--- src/rtl/core_pkg.sv ---
// Shared definitions for the core front end: instruction encodings, field
// bit positions and the fetch FSM state type.
package core_pkg;

  localparam logic [5:0] OP_RTYPE = 6'd0;
  localparam logic [5:0] OP_LW    = 6'd1;
  localparam logic [5:0] OP_SW    = 6'd2;
  localparam logic [5:0] OP_BEQ   = 6'd3;

  localparam logic [5:0] FN_ADD = 6'd0;
  localparam logic [5:0] FN_SUB = 6'd1;
  localparam logic [5:0] FN_AND = 6'd2;
  localparam logic [5:0] FN_OR  = 6'd3;

  localparam int OPC_MSB = 31;
  localparam int OPC_LSB = 26;
  localparam int RS_MSB  = 25;
  localparam int RS_LSB  = 21;
  localparam int RT_MSB  = 20;
  localparam int RT_LSB  = 16;
  localparam int RD_MSB  = 15;
  localparam int RD_LSB  = 11;
  localparam int FN_MSB  = 5;
  localparam int FN_LSB  = 0;
  localparam int IMM_MSB = 15;
  localparam int IMM_LSB = 0;

  typedef enum logic [1:0] {
    ST_FETCH = 2'd0,
    ST_HOLD  = 2'd1,
    ST_ERROR = 2'd2
  } fetch_state_t;

endpackage

--- src/rtl/instr_fetch_unit_if.sv ---
// Bus bundle of the fetch unit: instruction-memory req/ack port plus the
// decoded-instruction handshake towards the controller / register file.
//   master : fetch unit side (drives req/addr and the decoded fields)
//   slave  : memory + downstream datapath side
interface instr_fetch_unit_if #(
  parameter int ADDR_W = 32
);
  logic              imem_req;
  logic [ADDR_W-1:0] imem_addr;
  logic              imem_ack;
  logic [31:0]       imem_rdata;
  logic              instr_valid;
  logic              instr_ready;
  logic              br_taken;
  logic [5:0]        opcode;
  logic [4:0]        rs;
  logic [4:0]        rt;
  logic [4:0]        rd;
  logic [5:0]        func;
  logic [15:0]       imm;
  logic [ADDR_W-1:0] pc;
  logic              fetch_err;

  modport master (
    output imem_req, imem_addr, instr_valid, opcode, rs, rt, rd, func, imm,
           pc, fetch_err,
    input  imem_ack, imem_rdata, instr_ready, br_taken
  );

  modport slave (
    input  imem_req, imem_addr, instr_valid, opcode, rs, rt, rd, func, imm,
           pc, fetch_err,
    output imem_ack, imem_rdata, instr_ready, br_taken
  );
endinterface

--- src/rtl/pc_next_calc.sv ---
// Next-PC adder: pc + 4, or pc + 4 + (sign-extended imm << 2) on a taken
// branch. Purely combinational; wraps modulo 2^ADDR_W.
// Ports:
//   pc       in   current PC
//   imm      in   16-bit branch offset in words (two's complement)
//   br_taken in   select branch target
//   pc_next  out  next PC
module pc_next_calc #(
  parameter int ADDR_W = 32
) (
  input  logic [ADDR_W-1:0] pc,
  input  logic [15:0]       imm,
  input  logic              br_taken,
  output logic [ADDR_W-1:0] pc_next
);

  logic [ADDR_W-1:0] offset;

  always_comb begin
    offset = '0;
    if (br_taken) begin
      offset = ADDR_W'($signed(imm)) << 2;
    end
    pc_next = pc + ADDR_W'(4) + offset;
  end

endmodule

--- src/rtl/instr_fetch_unit.sv ---
// Fetch front end: owns the PC, fetches one 32-bit word per instruction over
// the imem req/ack port, holds it in IR and presents decoded fields until the
// datapath accepts it. A fetch that goes unacknowledged for TIMEOUT cycles
// raises a sticky fetch_err that only reset clears.
// Ports:
//   clk  in   clock, rising edge
//   rst  in   asynchronous active-high reset
//   bus  master modport: imem_req/addr/ack/rdata, instr_valid/ready,
//        br_taken, opcode/rs/rt/rd/func/imm, pc, fetch_err
//
// state    | meaning
// ST_FETCH | request outstanding at pc, waiting for imem_ack
// ST_HOLD  | IR valid, waiting for downstream instr_ready
// ST_ERROR | fetch timed out; parked until reset
module instr_fetch_unit
  import core_pkg::*;
#(
  parameter int                ADDR_W   = 32,
  parameter logic [ADDR_W-1:0] RESET_PC = '0,
  parameter int                TIMEOUT  = 15
) (
  input logic             clk,
  input logic             rst,
  instr_fetch_unit_if.master bus
);

  localparam logic [ADDR_W-1:0] PC_INIT = RESET_PC & ~ADDR_W'(3);
  localparam int TMR_W = (TIMEOUT > 1) ? $clog2(TIMEOUT) : 1;

  fetch_state_t      state;
  logic [ADDR_W-1:0] pc_q;
  logic [ADDR_W-1:0] pc_next;
  logic [31:0]       ir_q;
  logic [TMR_W-1:0]  timer_q;
  logic              valid_q;
  logic              err_q;
  logic              timeout_hit;

  assign timeout_hit = (TIMEOUT != 0) && (timer_q == TMR_W'(TIMEOUT - 1));

  pc_next_calc #(.ADDR_W(ADDR_W)) u_pc_next (
    .pc       (pc_q),
    .imm      (ir_q[IMM_MSB:IMM_LSB]),
    .br_taken (bus.br_taken),
    .pc_next  (pc_next)
  );

  always_ff @(posedge clk or posedge rst) begin
    if (rst) begin
      state   <= ST_FETCH;
      pc_q    <= PC_INIT;
      ir_q    <= '0;
      timer_q <= '0;
      valid_q <= 1'b0;
      err_q   <= 1'b0;
    end else begin
      case (state)
        ST_FETCH: begin
          // ack takes priority over the timeout threshold in the same cycle
          if (bus.imem_ack) begin
            ir_q    <= bus.imem_rdata;
            timer_q <= '0;
            valid_q <= 1'b1;
            state   <= ST_HOLD;
          end else if (timeout_hit) begin
            err_q <= 1'b1;
            state <= ST_ERROR;
          end else begin
            timer_q <= timer_q + TMR_W'(1);
          end
        end
        ST_HOLD: begin
          if (bus.instr_ready) begin
            pc_q    <= pc_next;
            valid_q <= 1'b0;
            state   <= ST_FETCH;
          end
        end
        ST_ERROR: begin
          state <= ST_ERROR;
        end
        default: begin
          valid_q <= 1'b0;
          state   <= ST_FETCH;
        end
      endcase
    end
  end

  // State already sits at FETCH during reset, so gate with rst to keep the
  // request low until release and high from the very first cycle after.
  assign bus.imem_req    = (state == ST_FETCH) && !rst;
  assign bus.imem_addr   = pc_q;
  assign bus.pc          = pc_q;
  assign bus.instr_valid = valid_q;
  assign bus.fetch_err   = err_q;

  assign bus.opcode = ir_q[OPC_MSB:OPC_LSB];
  assign bus.rs     = ir_q[RS_MSB:RS_LSB];
  assign bus.rt     = ir_q[RT_MSB:RT_LSB];
  assign bus.rd     = ir_q[RD_MSB:RD_LSB];
  assign bus.func   = ir_q[FN_MSB:FN_LSB];
  assign bus.imm    = ir_q[IMM_MSB:IMM_LSB];

endmodule
--- src/flat_wrapper.sv ---
// flat-port wrapper written by rule: the top's interface ports become plain ports
module instr_fetch_unit_flat import core_pkg::*;
#(
  parameter int                ADDR_W   = 32,
  parameter logic [ADDR_W-1:0] RESET_PC = '0,
  parameter int                TIMEOUT  = 15
)
  (clk, rst, bus_imem_req, bus_imem_addr, bus_instr_valid, bus_opcode, bus_rs, bus_rt, bus_rd, bus_func, bus_imm, bus_pc, bus_fetch_err, bus_imem_ack, bus_imem_rdata, bus_instr_ready, bus_br_taken);
  instr_fetch_unit_if #(.ADDR_W(ADDR_W)) bus_i ();
  input logic clk;
  input logic rst;
  output wire logic [$bits(bus_i.imem_req)-1:0] bus_imem_req;
  output wire logic [$bits(bus_i.imem_addr)-1:0] bus_imem_addr;
  output wire logic [$bits(bus_i.instr_valid)-1:0] bus_instr_valid;
  output wire logic [$bits(bus_i.opcode)-1:0] bus_opcode;
  output wire logic [$bits(bus_i.rs)-1:0] bus_rs;
  output wire logic [$bits(bus_i.rt)-1:0] bus_rt;
  output wire logic [$bits(bus_i.rd)-1:0] bus_rd;
  output wire logic [$bits(bus_i.func)-1:0] bus_func;
  output wire logic [$bits(bus_i.imm)-1:0] bus_imm;
  output wire logic [$bits(bus_i.pc)-1:0] bus_pc;
  output wire logic [$bits(bus_i.fetch_err)-1:0] bus_fetch_err;
  input wire logic [$bits(bus_i.imem_ack)-1:0] bus_imem_ack;
  input wire logic [$bits(bus_i.imem_rdata)-1:0] bus_imem_rdata;
  input wire logic [$bits(bus_i.instr_ready)-1:0] bus_instr_ready;
  input wire logic [$bits(bus_i.br_taken)-1:0] bus_br_taken;
  assign bus_imem_req = bus_i.imem_req;
  assign bus_imem_addr = bus_i.imem_addr;
  assign bus_instr_valid = bus_i.instr_valid;
  assign bus_opcode = bus_i.opcode;
  assign bus_rs = bus_i.rs;
  assign bus_rt = bus_i.rt;
  assign bus_rd = bus_i.rd;
  assign bus_func = bus_i.func;
  assign bus_imm = bus_i.imm;
  assign bus_pc = bus_i.pc;
  assign bus_fetch_err = bus_i.fetch_err;
  assign bus_i.imem_ack = bus_imem_ack;
  assign bus_i.imem_rdata = bus_imem_rdata;
  assign bus_i.instr_ready = bus_instr_ready;
  assign bus_i.br_taken = bus_br_taken;
  instr_fetch_unit #(.ADDR_W(ADDR_W), .RESET_PC(RESET_PC), .TIMEOUT(TIMEOUT)) u_core (.clk(clk), .rst(rst), .bus(bus_i));
endmodule
--- config.mk ---
export PLATFORM = asap7
export DESIGN_NAME = instr_fetch_unit_flat
export DESIGN_NICKNAME = d
export VERILOG_FILES = /design/src/rtl/core_pkg.sv /design/src/rtl/instr_fetch_unit_if.sv /design/src/rtl/pc_next_calc.sv /design/src/rtl/instr_fetch_unit.sv /design/src/flat_wrapper.sv
export SDC_FILE = /design/constraint.sdc
export NUM_CORES = 1
export LEC_CHECK = 0
export ABC_CLOCK_PERIOD_IN_PS = 790
export BUFFER_PORTS_ARGS = -buffer_cell BUFx2_ASAP7_75t_R
export CAP_MARGIN = 30
export CORE_ASPECT_RATIO = 1.4
export CORE_MARGIN = 1
export CORE_UTILIZATION = 45
export CORNER = BC
export CTS_CLUSTER_SIZE = 28
export DETAILED_ROUTE_END_ITERATION = 10
export PLACE_DENSITY = 0.68
export SLEW_MARGIN = 30
export SYNTH_ARGS = -nofsm -noshare
export SYNTH_HDL_FRONTEND = slang
export SYNTH_SLANG_ARGS = --single-unit
--- constraint.sdc ---
# times in ps, capacitances in fF
create_clock -name clk -period 790 [get_ports clk]
set_clock_uncertainty 20 [all_clocks]
set_input_delay 158 -clock clk [delete_from_list [all_inputs] [get_ports clk]]
set_output_delay 158 -clock clk [all_outputs]
set_load 5 [all_outputs]
==> flow_results.org, run 1 <==
** Placed design
- Global placer's final weighted congestion :: roughly 0.57
- After legalization and detailed placement, the total HPWL measured between 1500 and 2000 um.
- Standard cell area after detailed placement :: between 100 and 150 um^2
- Port Buffer Count :: 142

** CTS
- After clock tree synthesis, the clock-pin slew on the worst setup and hold paths is about 17 ps.
- Maximum clock path buffer count :: 2
- The later pin in the worst-skew pair is clocked with a latency of 49 ps.
- After clock tree synthesis, the flow added hold-fix buffers numbering 0.
- Count of H-tree levels built during CTS :: 3
- Clock tree from TritonCTS :: built
- TritonCTS Buffers :: 9
- Gates resized during post-CTS repair numbered 0.
- Clock sinks :: 70
- Number of post-CTS setup repair buffers :: 0
- Cell chosen for the clock root :: BUFx4

** Yosys
- Yosys reg bits :: 70
- Average cell area after synthesis :: between 0.1 and 0.15 um^2
- Summing every instance area after synthesis gives 96.7 um^2.
- The share of synthesized area in the top cell type comes to 0.274.
- Ys async rst share :: 1.00
- Synth unique cells :: 48
- The most used flip-flop cell after synthesis is DFFASRHQNx1.
- Ranking of synthesized cells by area :: DFFASRHQNx1 27%, AO21x1 6.8%, OA21x2 6.8%
- Register area share after synthesis :: 0.274
- For this run, the number of Yosys warnings is 1.
- DFFASRHQNx1 takes more of the synthesized area than any other cell.
- Synthesized instance count :: 782

** Power
- Dividing total power by cell area gives a power density of about 2000 mW/mm^2.
- Leakage power :: approximately 69 nW
- Overall power of the completed layout :: 0.000218 W
- Maximum VDD drop :: 0.862 mV

** Hold path
- The worst hold path begins at u_core.bus.fetch_err.
- The worst hold path terminates at u_core.bus.fetch_err.
- The path class of the tightest hold or removal check is flop to flop.
- Along the worst hold path, the cell count comes to 1.

** Global route
- Leftover overflow at the end of global routing :: 0
- First-pass GRT wire length :: approximately 3400 um
- Entering global routing, the biggest net connects 61 pins.
- In the global route stage, overall resource usage came out at 0.0943.
- Number of global-route vias before repair :: roughly 7k

** STA
- Final critical-path share of the clock period :: 0.719
- Final-report setup violation count :: 0
- Setup repair after global routing left no endpoint under its margin.
- Total Neg Setup Slack :: 0 ps
- For the finished layout, the period the worst path requires is between 500 and 600 ps.
- For the pin with the worst max-slew slack, the measured transition is about 200 ps.
- The count of endpoints failing hold in the final timing report was 0.
- Remaining max-slew budget at the tightest pin :: 0.386
- The number of slew-limit violations in the final report was 0.
- Based on the critical path, the design can be clocked at up to about 1800 MHz.

** Route
- Wire length reported by the detailed router :: roughly 2200 um
- Dividing the detail-routed wire length by the instance count gives about 2.1 um.
- The first detailed-routing pass took 4 iterations.
- For this block, the initial DRC count from the detailed router was about 250.
- Dividing the detail-routed via count by the number of cells gives 7.05.
- Antenna Violating Nets Remaining :: 0
- The detailed router placed around 7.3k vias in this run.
- DRC :: 0

** Setup path
- Worst-path maximum fanout :: 38
- The worst setup path is captured at a flop.
- Type of element launching the critical path :: input port
- Path depth of the worst reg2reg path :: 11
- Arrival time worst endpoint :: 581 ps
- Launch instance of the worst register-to-register path :: u_core.ir_q[13]
- The critical path in this run is classified as input port to flop.
- Across all register-to-register paths, the minimum setup slack is approximately 300 ps.
- Reg-to-Reg End :: u_core.bus.imem_addr[23]
- At the worst endpoint, the required time is 804 ps.

** Floorplan
- Die X :: between 10 and 15 um
- In this run the vertical extent of the chip is 19.3 um.
- Placeable core region :: ~210 um^2
- The floorplan has 63 rows.
- Starting utilization of the core area :: 0.462
- Number of ports placed on the die boundary :: 147
- The die covers around 280 um^2.

** Status
- The run finished with clean final reports.

** Finish
- 0 antenna diodes ended up in the layout.
- Once layout is done, the placed cells without fillers occupy approximately 110 um^2.
- Net count reported at finish :: ~950
- Fraction of layout instances using a drive strength above 1 :: 0.412
- Compared with the post-synthesis result, the final layout area differs by 11.8%.

** Run
- Max-cap violations in this run came to 0.
[cell families after synthesis]
logic type,Yosys count,share of synthesized area
compound gates,230,0.276
xor+xnor,46,0.0770
fa+ha+maj,6,0.0104
buf+inv,191,0.125
flops,70,0.274
other cells,2,0.000905
simple gates,237,0.236
[stage by stage]
stage | worst slack (ps) | util | std cells | hold slack [ps]
after floorplan | 253 | - | 854 | 15.9
after global placement | 181 | 0.505 | 1020 | 17.3
after detailed placement | 177 | 0.505 | 1020 | 17.5
after CTS | 227 | 0.515 | 1036 | 17.7
after global routing | 213 | 0.517 | 1037 | 18.9
final | 222 | 0.517 | 1037 | 17.7
[per-layer routing]
layer | global-route usage | vias up | wire length, um
M2 | 0.179 | 4016 | 726
M4 | 0.0271 | 93 | 168
M6 | 0 | 0 | 0
M7 | 0 | - | 0
M1 | - | 2822 | -
M5 | 0.0316 | 0 | 86
M3 | 0.217 | 375 | 1180
[flip-flops by register name, indices dropped and copies added, names as in the netlist]
signal and count:
u_core.timer_q 4, u_core.state 2, u_core.bus.fetch_err 1, u_core.ir_q 32, u_core.bus.imem_addr 30, u_core.bus.instr_valid 1
[worst max-delay path, stage by stage]
cell and delay, ps:
BUFx2 12, BUFx3 36, AND2x2 29, FAx1 130
OR5x1 53, OA211x2 31, OA222x2 23, AO21x1 15
OA211x2 34, NAND2x1 10, AND3x1 22, XNOR2x1 16
[cell usage in the layout (no fill, tap or decap), types with 6 or more instances in the layout]
cell type	n
AND2x2	35
AND3x1	28
AND4x1	19
AO211x2	8
AO21x1	75
AO32x1	6
AOI21x1	12
BUFx2	142
BUFx4	9
DFFASRHQNx1	70
INVx1	84
NAND2x1	24
NOR2x1	20
NOR3x1	12
OA211x2	16
OA21x2	64
OA31x2	9
OAI21x1	17
OR2x2	24
OR3x1	41
OR4x1	17
OR5x1	9
TIEHIx1	70
XNOR2x2	36
[final cells by class]
cell class                 instances  area, um^2
fill                            1179         101
multi-input combinational        519        58.0
sequential                        70        26.5
timing repair buffer             146        10.9
inverter                          86        3.79
tap                              126        3.67
tie                               74        3.24
clock buffer                      13        1.74
clock inverter                     3       0.262
[worst max path at each step]
| stage | startpoint | to | slack [ps] | depth (start not counted) |
|---|---|---|---|---|
| after floorplan | bus_br_taken | u_core.bus.imem_addr[20] | 253 | 14 |
| after global placement | bus_br_taken | u_core.bus.imem_addr[23] | 181 | 12 |
| after detailed placement | bus_br_taken | u_core.bus.imem_addr[23] | 177 | 12 |
| after CTS | bus_br_taken | u_core.bus.imem_addr[23] | 227 | 12 |
| after global routing | bus_br_taken | u_core.bus.imem_addr[23] | 213 | 12 |
| final | bus_br_taken | u_core.bus.imem_addr[23] | 222 | 12 |
[cell usage after synthesis, types with 3 or more instances]
| library cell | count |
|---|---|
| OAI21x1 | 17 |
| OR5x1 | 9 |
| AO211x2 | 8 |
| BUFx2 | 88 |
| XNOR2x2 | 36 |
| OA21x2 | 64 |
| BUFx3 | 8 |
| NOR2x1 | 20 |
| AO22x1 | 4 |
| NAND2x1 | 24 |
| DFFASRHQNx1 | 70 |
| FAx1 | 3 |
| AO31x2 | 3 |
| AND4x1 | 19 |
| INVx1 | 85 |
| AOI22x1 | 3 |
| OA211x2 | 16 |
| OA31x2 | 9 |
| AND3x1 | 28 |
| BUFx6f | 5 |
| NAND3x1 | 4 |
| XOR2x2 | 5 |
| OR3x1 | 41 |
| AND2x2 | 35 |
| AOI21x1 | 12 |
| AO21x1 | 75 |
| NOR3x1 | 12 |
| OR4x1 | 17 |
| AO32x1 | 6 |
| AOI211x1 | 3 |
| BUFx4f | 4 |
| XNOR2x1 | 5 |
| MAJx2 | 3 |
| OR2x2 | 24 |
[power breakdown]
| group | leakage [nW] | switching [W] | internal, W |
|---|---|---|---|
| sequential | 7.53 | 0.00000125 | 0.0000836 |
| combinational | 59.6 | 0.0000161 | 0.00000799 |
| clock | 1.64 | 0.0000515 | 0.0000578 |
Power figures use the tool's default switching activity.
==> run 2: changes to the inputs <==
--- a/config.mk
+++ b/config.mk
@@ -5,7 +5,8 @@
 export SDC_FILE = /design/constraint.sdc
 export NUM_CORES = 1
 export LEC_CHECK = 0
-export ABC_CLOCK_PERIOD_IN_PS = 790
+export ABC_AREA = 1
+export ABC_CLOCK_PERIOD_IN_PS = 560
 export BUFFER_PORTS_ARGS = -buffer_cell BUFx2_ASAP7_75t_R
 export CAP_MARGIN = 30
 export CORE_ASPECT_RATIO = 1.4
@@ -14,7 +15,7 @@
 export CORNER = BC
 export CTS_CLUSTER_SIZE = 28
 export DETAILED_ROUTE_END_ITERATION = 10
-export PLACE_DENSITY = 0.68
+export PLACE_DENSITY = 0.69
 export SLEW_MARGIN = 30
 export SYNTH_ARGS = -nofsm -noshare
 export SYNTH_HDL_FRONTEND = slang
==> constraint.sdc (replaced) <==
# times in ps, capacitances in fF
create_clock -name clk -period 560 [get_ports clk]
set_clock_uncertainty 20 [all_clocks]
set_input_delay 112 -clock clk [delete_from_list [all_inputs] [get_ports clk]]
set_output_delay 112 -clock clk [all_outputs]
set_load 5 [all_outputs]
==> flow_results.org, run 2 <==
** Route
- DRC :: 0
- For this run, the detailed router's first-pass iteration total came to 3.
- Wire length reported by the detailed router :: about 1800 um
- Using the TritonRoute via totals, the vias-per-cell ratio works out to ~6.
- Dividing the detail-routed wire length by the instance count gives 1.70 um.
- For this block, the initial DRC count from the detailed router was between 100 and 150.
- Total number of vias :: 6240
- Once detail routing completed, the nets flagged for antenna violations numbered 0.

** Setup path
- Count of buffering cells on the critical path with inverters included :: 3
- The endpoint identified for the worst register-to-register timing path is u_core.bus.imem_addr[29].
- The most critical setup path has its startpoint at bus_br_taken.
- Setup slack on the worst reg-to-reg path comes out at roughly 200 ps.
- On the worst path, the slowest cell contributes a delay of 94 ps.
- Crit end category :: flop
- Counting cells, the worst reg-to-reg path comes to 11.
- Type of element launching the critical path :: input port
- STA puts the critical path data arrival time at between 400 and 500 ps.
- Counting buffers and inverters, the worst setup path is 13 cells deep.
- Master of the slowest instance on the critical path :: FAx1
- The kind of cell with the highest combined delay along the critical path is simple AND/OR/NAND/NOR gates.
- The critical path goes through BUFx2 > INVx4 > NOR3x1 > FAx1 > NOR2x1 > NAND2x2 > INVx2 > NAND2x1 > NOR2x1 > OAI21x1 > NAND2x1 > XOR2x1 > OAI21x1.
- Worst setup path class :: input port to flop
- In this run the critical register-to-register path is launched from u_core.ir_q[13].
- Worst-path maximum fanout :: 13
- Crit path to :: u_core.bus.imem_addr[29]
- Required @ worst endpoint :: about 570 ps

** Run
- Max capacitance violation total :: 0

** STA
- Dividing the final minimum period by the clock period gives 0.715.
- For this run, the top clock speed supported by timing is around 2500 MHz.
- At the pin with the least slew margin, the transition time is 204 ps.
- Setup repair after global routing missed its margin :: no
- Final worst path period need :: roughly 400 ps
- Remaining max-slew budget at the tightest pin :: 0.361
- Setup violations remaining at the end of the flow were counted as 0.
- Total Neg Setup Slack :: 0 ps
- The number of slew-limit violations in the final report was 0.
- Final Hold Vio Count :: 0

** Yosys
- Post-synthesis instance area :: about 90 um^2
- INVx1 is the most common cell in the netlist.
- Synthesis instantiated 33 different standard cells from the library.
- Of all flip-flops after synthesis, the portion carrying an async set or reset was 1.00.
- Count of warnings emitted by yosys :: 1
- Dividing the synthesized area by the synthesized cell count gives 0.121 um^2.
- Top post-synthesis cells by count :: 123 x INVx1, 98 x NOR2x1, 80 x AO21x1, 70 x DFFASRHQNx1, 69 x NAND2x1
- Cell taking the most area after synthesis :: DFFASRHQNx1
- Yosys attributes the largest share of cell area to DFFASRHQNx1 29%, NOR2x1 9.5%, XOR2x2 8.2%.
- For this run, the leading register cell type out of synthesis is DFFASRHQNx1.
- Register area share after synthesis :: 0.293
- Of the post-synthesis cell area, the dominant cell type holds 0.293.
- Synthesized instance count :: approximately 750
- Yosys reg bits :: 70

** Floorplan
- Full die area :: around 260 um^2
- Std cell rows :: 61
- For this configuration, the core starts out at a cell density of 0.460.
- Vert. Die Dim :: roughly 19 um
- roughly 150 I/O pins were placed.
- The die is 14.0 um wide.
- The total area inside the core boundary comes to approximately 200 um^2.

** CTS
- Clock network latency to the later pin of the worst-skew pair :: between 40 and 50 ps
- Maximum clock path buffer count :: 2
- Number of post-CTS setup repair buffers :: 0
- In this run the number of H-tree levels came out at 3.
- Clock sinks :: 70
- TritonCTS Buffers :: 9
- The number of hold buffers added after CTS was 0.
- TritonCTS built the clock tree.
- The tree is rooted in a BUFx4.
- After clock tree synthesis, the clock-pin slew on the worst setup and hold paths is slightly above 20 ps.
- Number of instances resized during post-cts repair :: 0

** Placed design
- Global placer's final weighted congestion :: 0.557
- During placement, the flow inserted port buffers numbering around 140.
- Half-perimeter wire length of the detailed placement result :: around 1500 um

** Hold path
- Worst hold path class :: flop to flop
- Hold path startpoint :: u_core.bus.fetch_err

** Power
- Overall power of the completed layout :: a little under 0.002 W
- The worst-case IR drop observed on VDD is 4.44 mV.
- Leakage power :: 55.1 nW
- Power per Cell Area :: 18500 mW/mm^2

** Global route
- First-pass GRT wire length :: around 2800 um
- Number of global-route vias before repair :: 6106
- Leftover overflow at the end of global routing :: 0
- For this run, the total global-route usage over all layers was measured as 0.0845.
- Entering global routing, the biggest net connects 57 pins.

** Finish
- Antenna diodes :: 0
- Most flop-heavy register :: u_core.ir_q
- Net count reported at finish :: 950
- The library cell used most frequently in the layout, excluding fill and tap cells, is BUFx2.
- From synthesis to final layout, the design area changed by 16.1%.
- Of the cells placed in the final design, the portion with a size suffix greater than 1 is 0.282.
- In the layout the commonest cells are 142 x BUFx2, 122 x INVx1, 98 x NOR2x1.
- Max reg flops :: 32

** Status
- Outcome :: finished clean
==> run 2: final cells by class <==
| class | instances | area [um^2] |
|---|---|---|
| Tap cell | 122 | 3.56 |
| Multi-Input combinational cell | 480 | 52.8 |
| Inverter | 129 | 5.77 |
| Clock inverter | 4 | 0.816 |
| Fill cell | 1149 | 91.6 |
| Tie cell | 74 | 3.24 |
| Sequential cell | 70 | 26.5 |
| Timing Repair Buffer | 146 | 10.7 |
| Clock buffer | 12 | 1.56 |
==> run 2: layer usage <==
| metal | track usage | vias to the layer above | wire length, um |
|---|---|---|---|
| M1 | - | 2512 | - |
| M2 | 0.164 | 3362 | 613 |
| M3 | 0.186 | 276 | 927 |
| M4 | 0.0285 | 90 | 134 |
| M5 | 0.0322 | 0 | 91 |
| M6 | 0 | 0 | 0 |
| M7 | 0 | - | 0 |
==> run 2: worst min path at each step <==
| stage | endpoint | slack (ps) | cells after the start |
|---|---|---|---|
| 2_1_floorplan | u_core.bus.imem_addr[31] | 25 | 2 |
| 3_3_place_gp | u_core.bus.fetch_err | 26 | 2 |
| 3_5_place_dp | u_core.bus.fetch_err | 27 | 2 |
| 4_1_cts | u_core.bus.fetch_err | 27 | 2 |
| 5_1_grt | u_core.bus.fetch_err | 29 | 2 |
| 6_report | u_core.bus.fetch_err | 27 | 2 |
==> run 2: kinds of logic (layout without fill, tap and decap cells) <==
| logic type | Yosys count | in the layout | synth area share |
|---|---|---|---|
| compound gates | 196 | 196 | 0.227 |
| xor+xnor | 58 | 58 | 0.104 |
| fa+ha+maj | 3 | 3 | 0.00677 |
| buf+inv | 194 | 291 | 0.122 |
| flops | 70 | 70 | 0.293 |
| other cells | 2 | 74 | 0.000967 |
| simple gates | 223 | 223 | 0.246 |
==> run 2: power by group <==
group	leakage (nW)	switching [W]	total, W	internal, W
clock	1.61	0.0000774	0.000153	0.0000760
combinational	45.6	0.000818	0.00136	0.000541
sequential	7.96	0.000116	0.000425	0.000309
==> run 2: metrics by stage <==
| stage | hold slack [ps] | cells | instance area [um^2] | utilization | worst slack, ps |
|---|---|---|---|---|---|
| 6_report | 26.6 | 1037 | 105 | 0.534 | 160 |
| 2_1_floorplan | 25.3 | 818 | 93.6 | - | 106 |
| 3_3_place_gp | 25.8 | 1021 | 103 | 0.522 | 109 |
| 4_1_cts | 26.8 | 1037 | 105 | 0.534 | 158 |
| 3_5_place_dp | 26.6 | 1021 | 103 | 0.522 | 107 |
| 5_1_grt | 28.6 | 1037 | 105 | 0.534 | 146 |
==> run 2: worst register-to-register path: stages (launching register included) <==
cell	delay (ps)
DFFASRHQNx1	53
NOR3x1	29
FAx1	94
NOR2x1	41
NAND2x2	21
INVx2	10
NAND2x1	14
NOR2x1	12
OAI21x1	7
NAND2x1	10
XOR2x1	19
OAI21x1	9
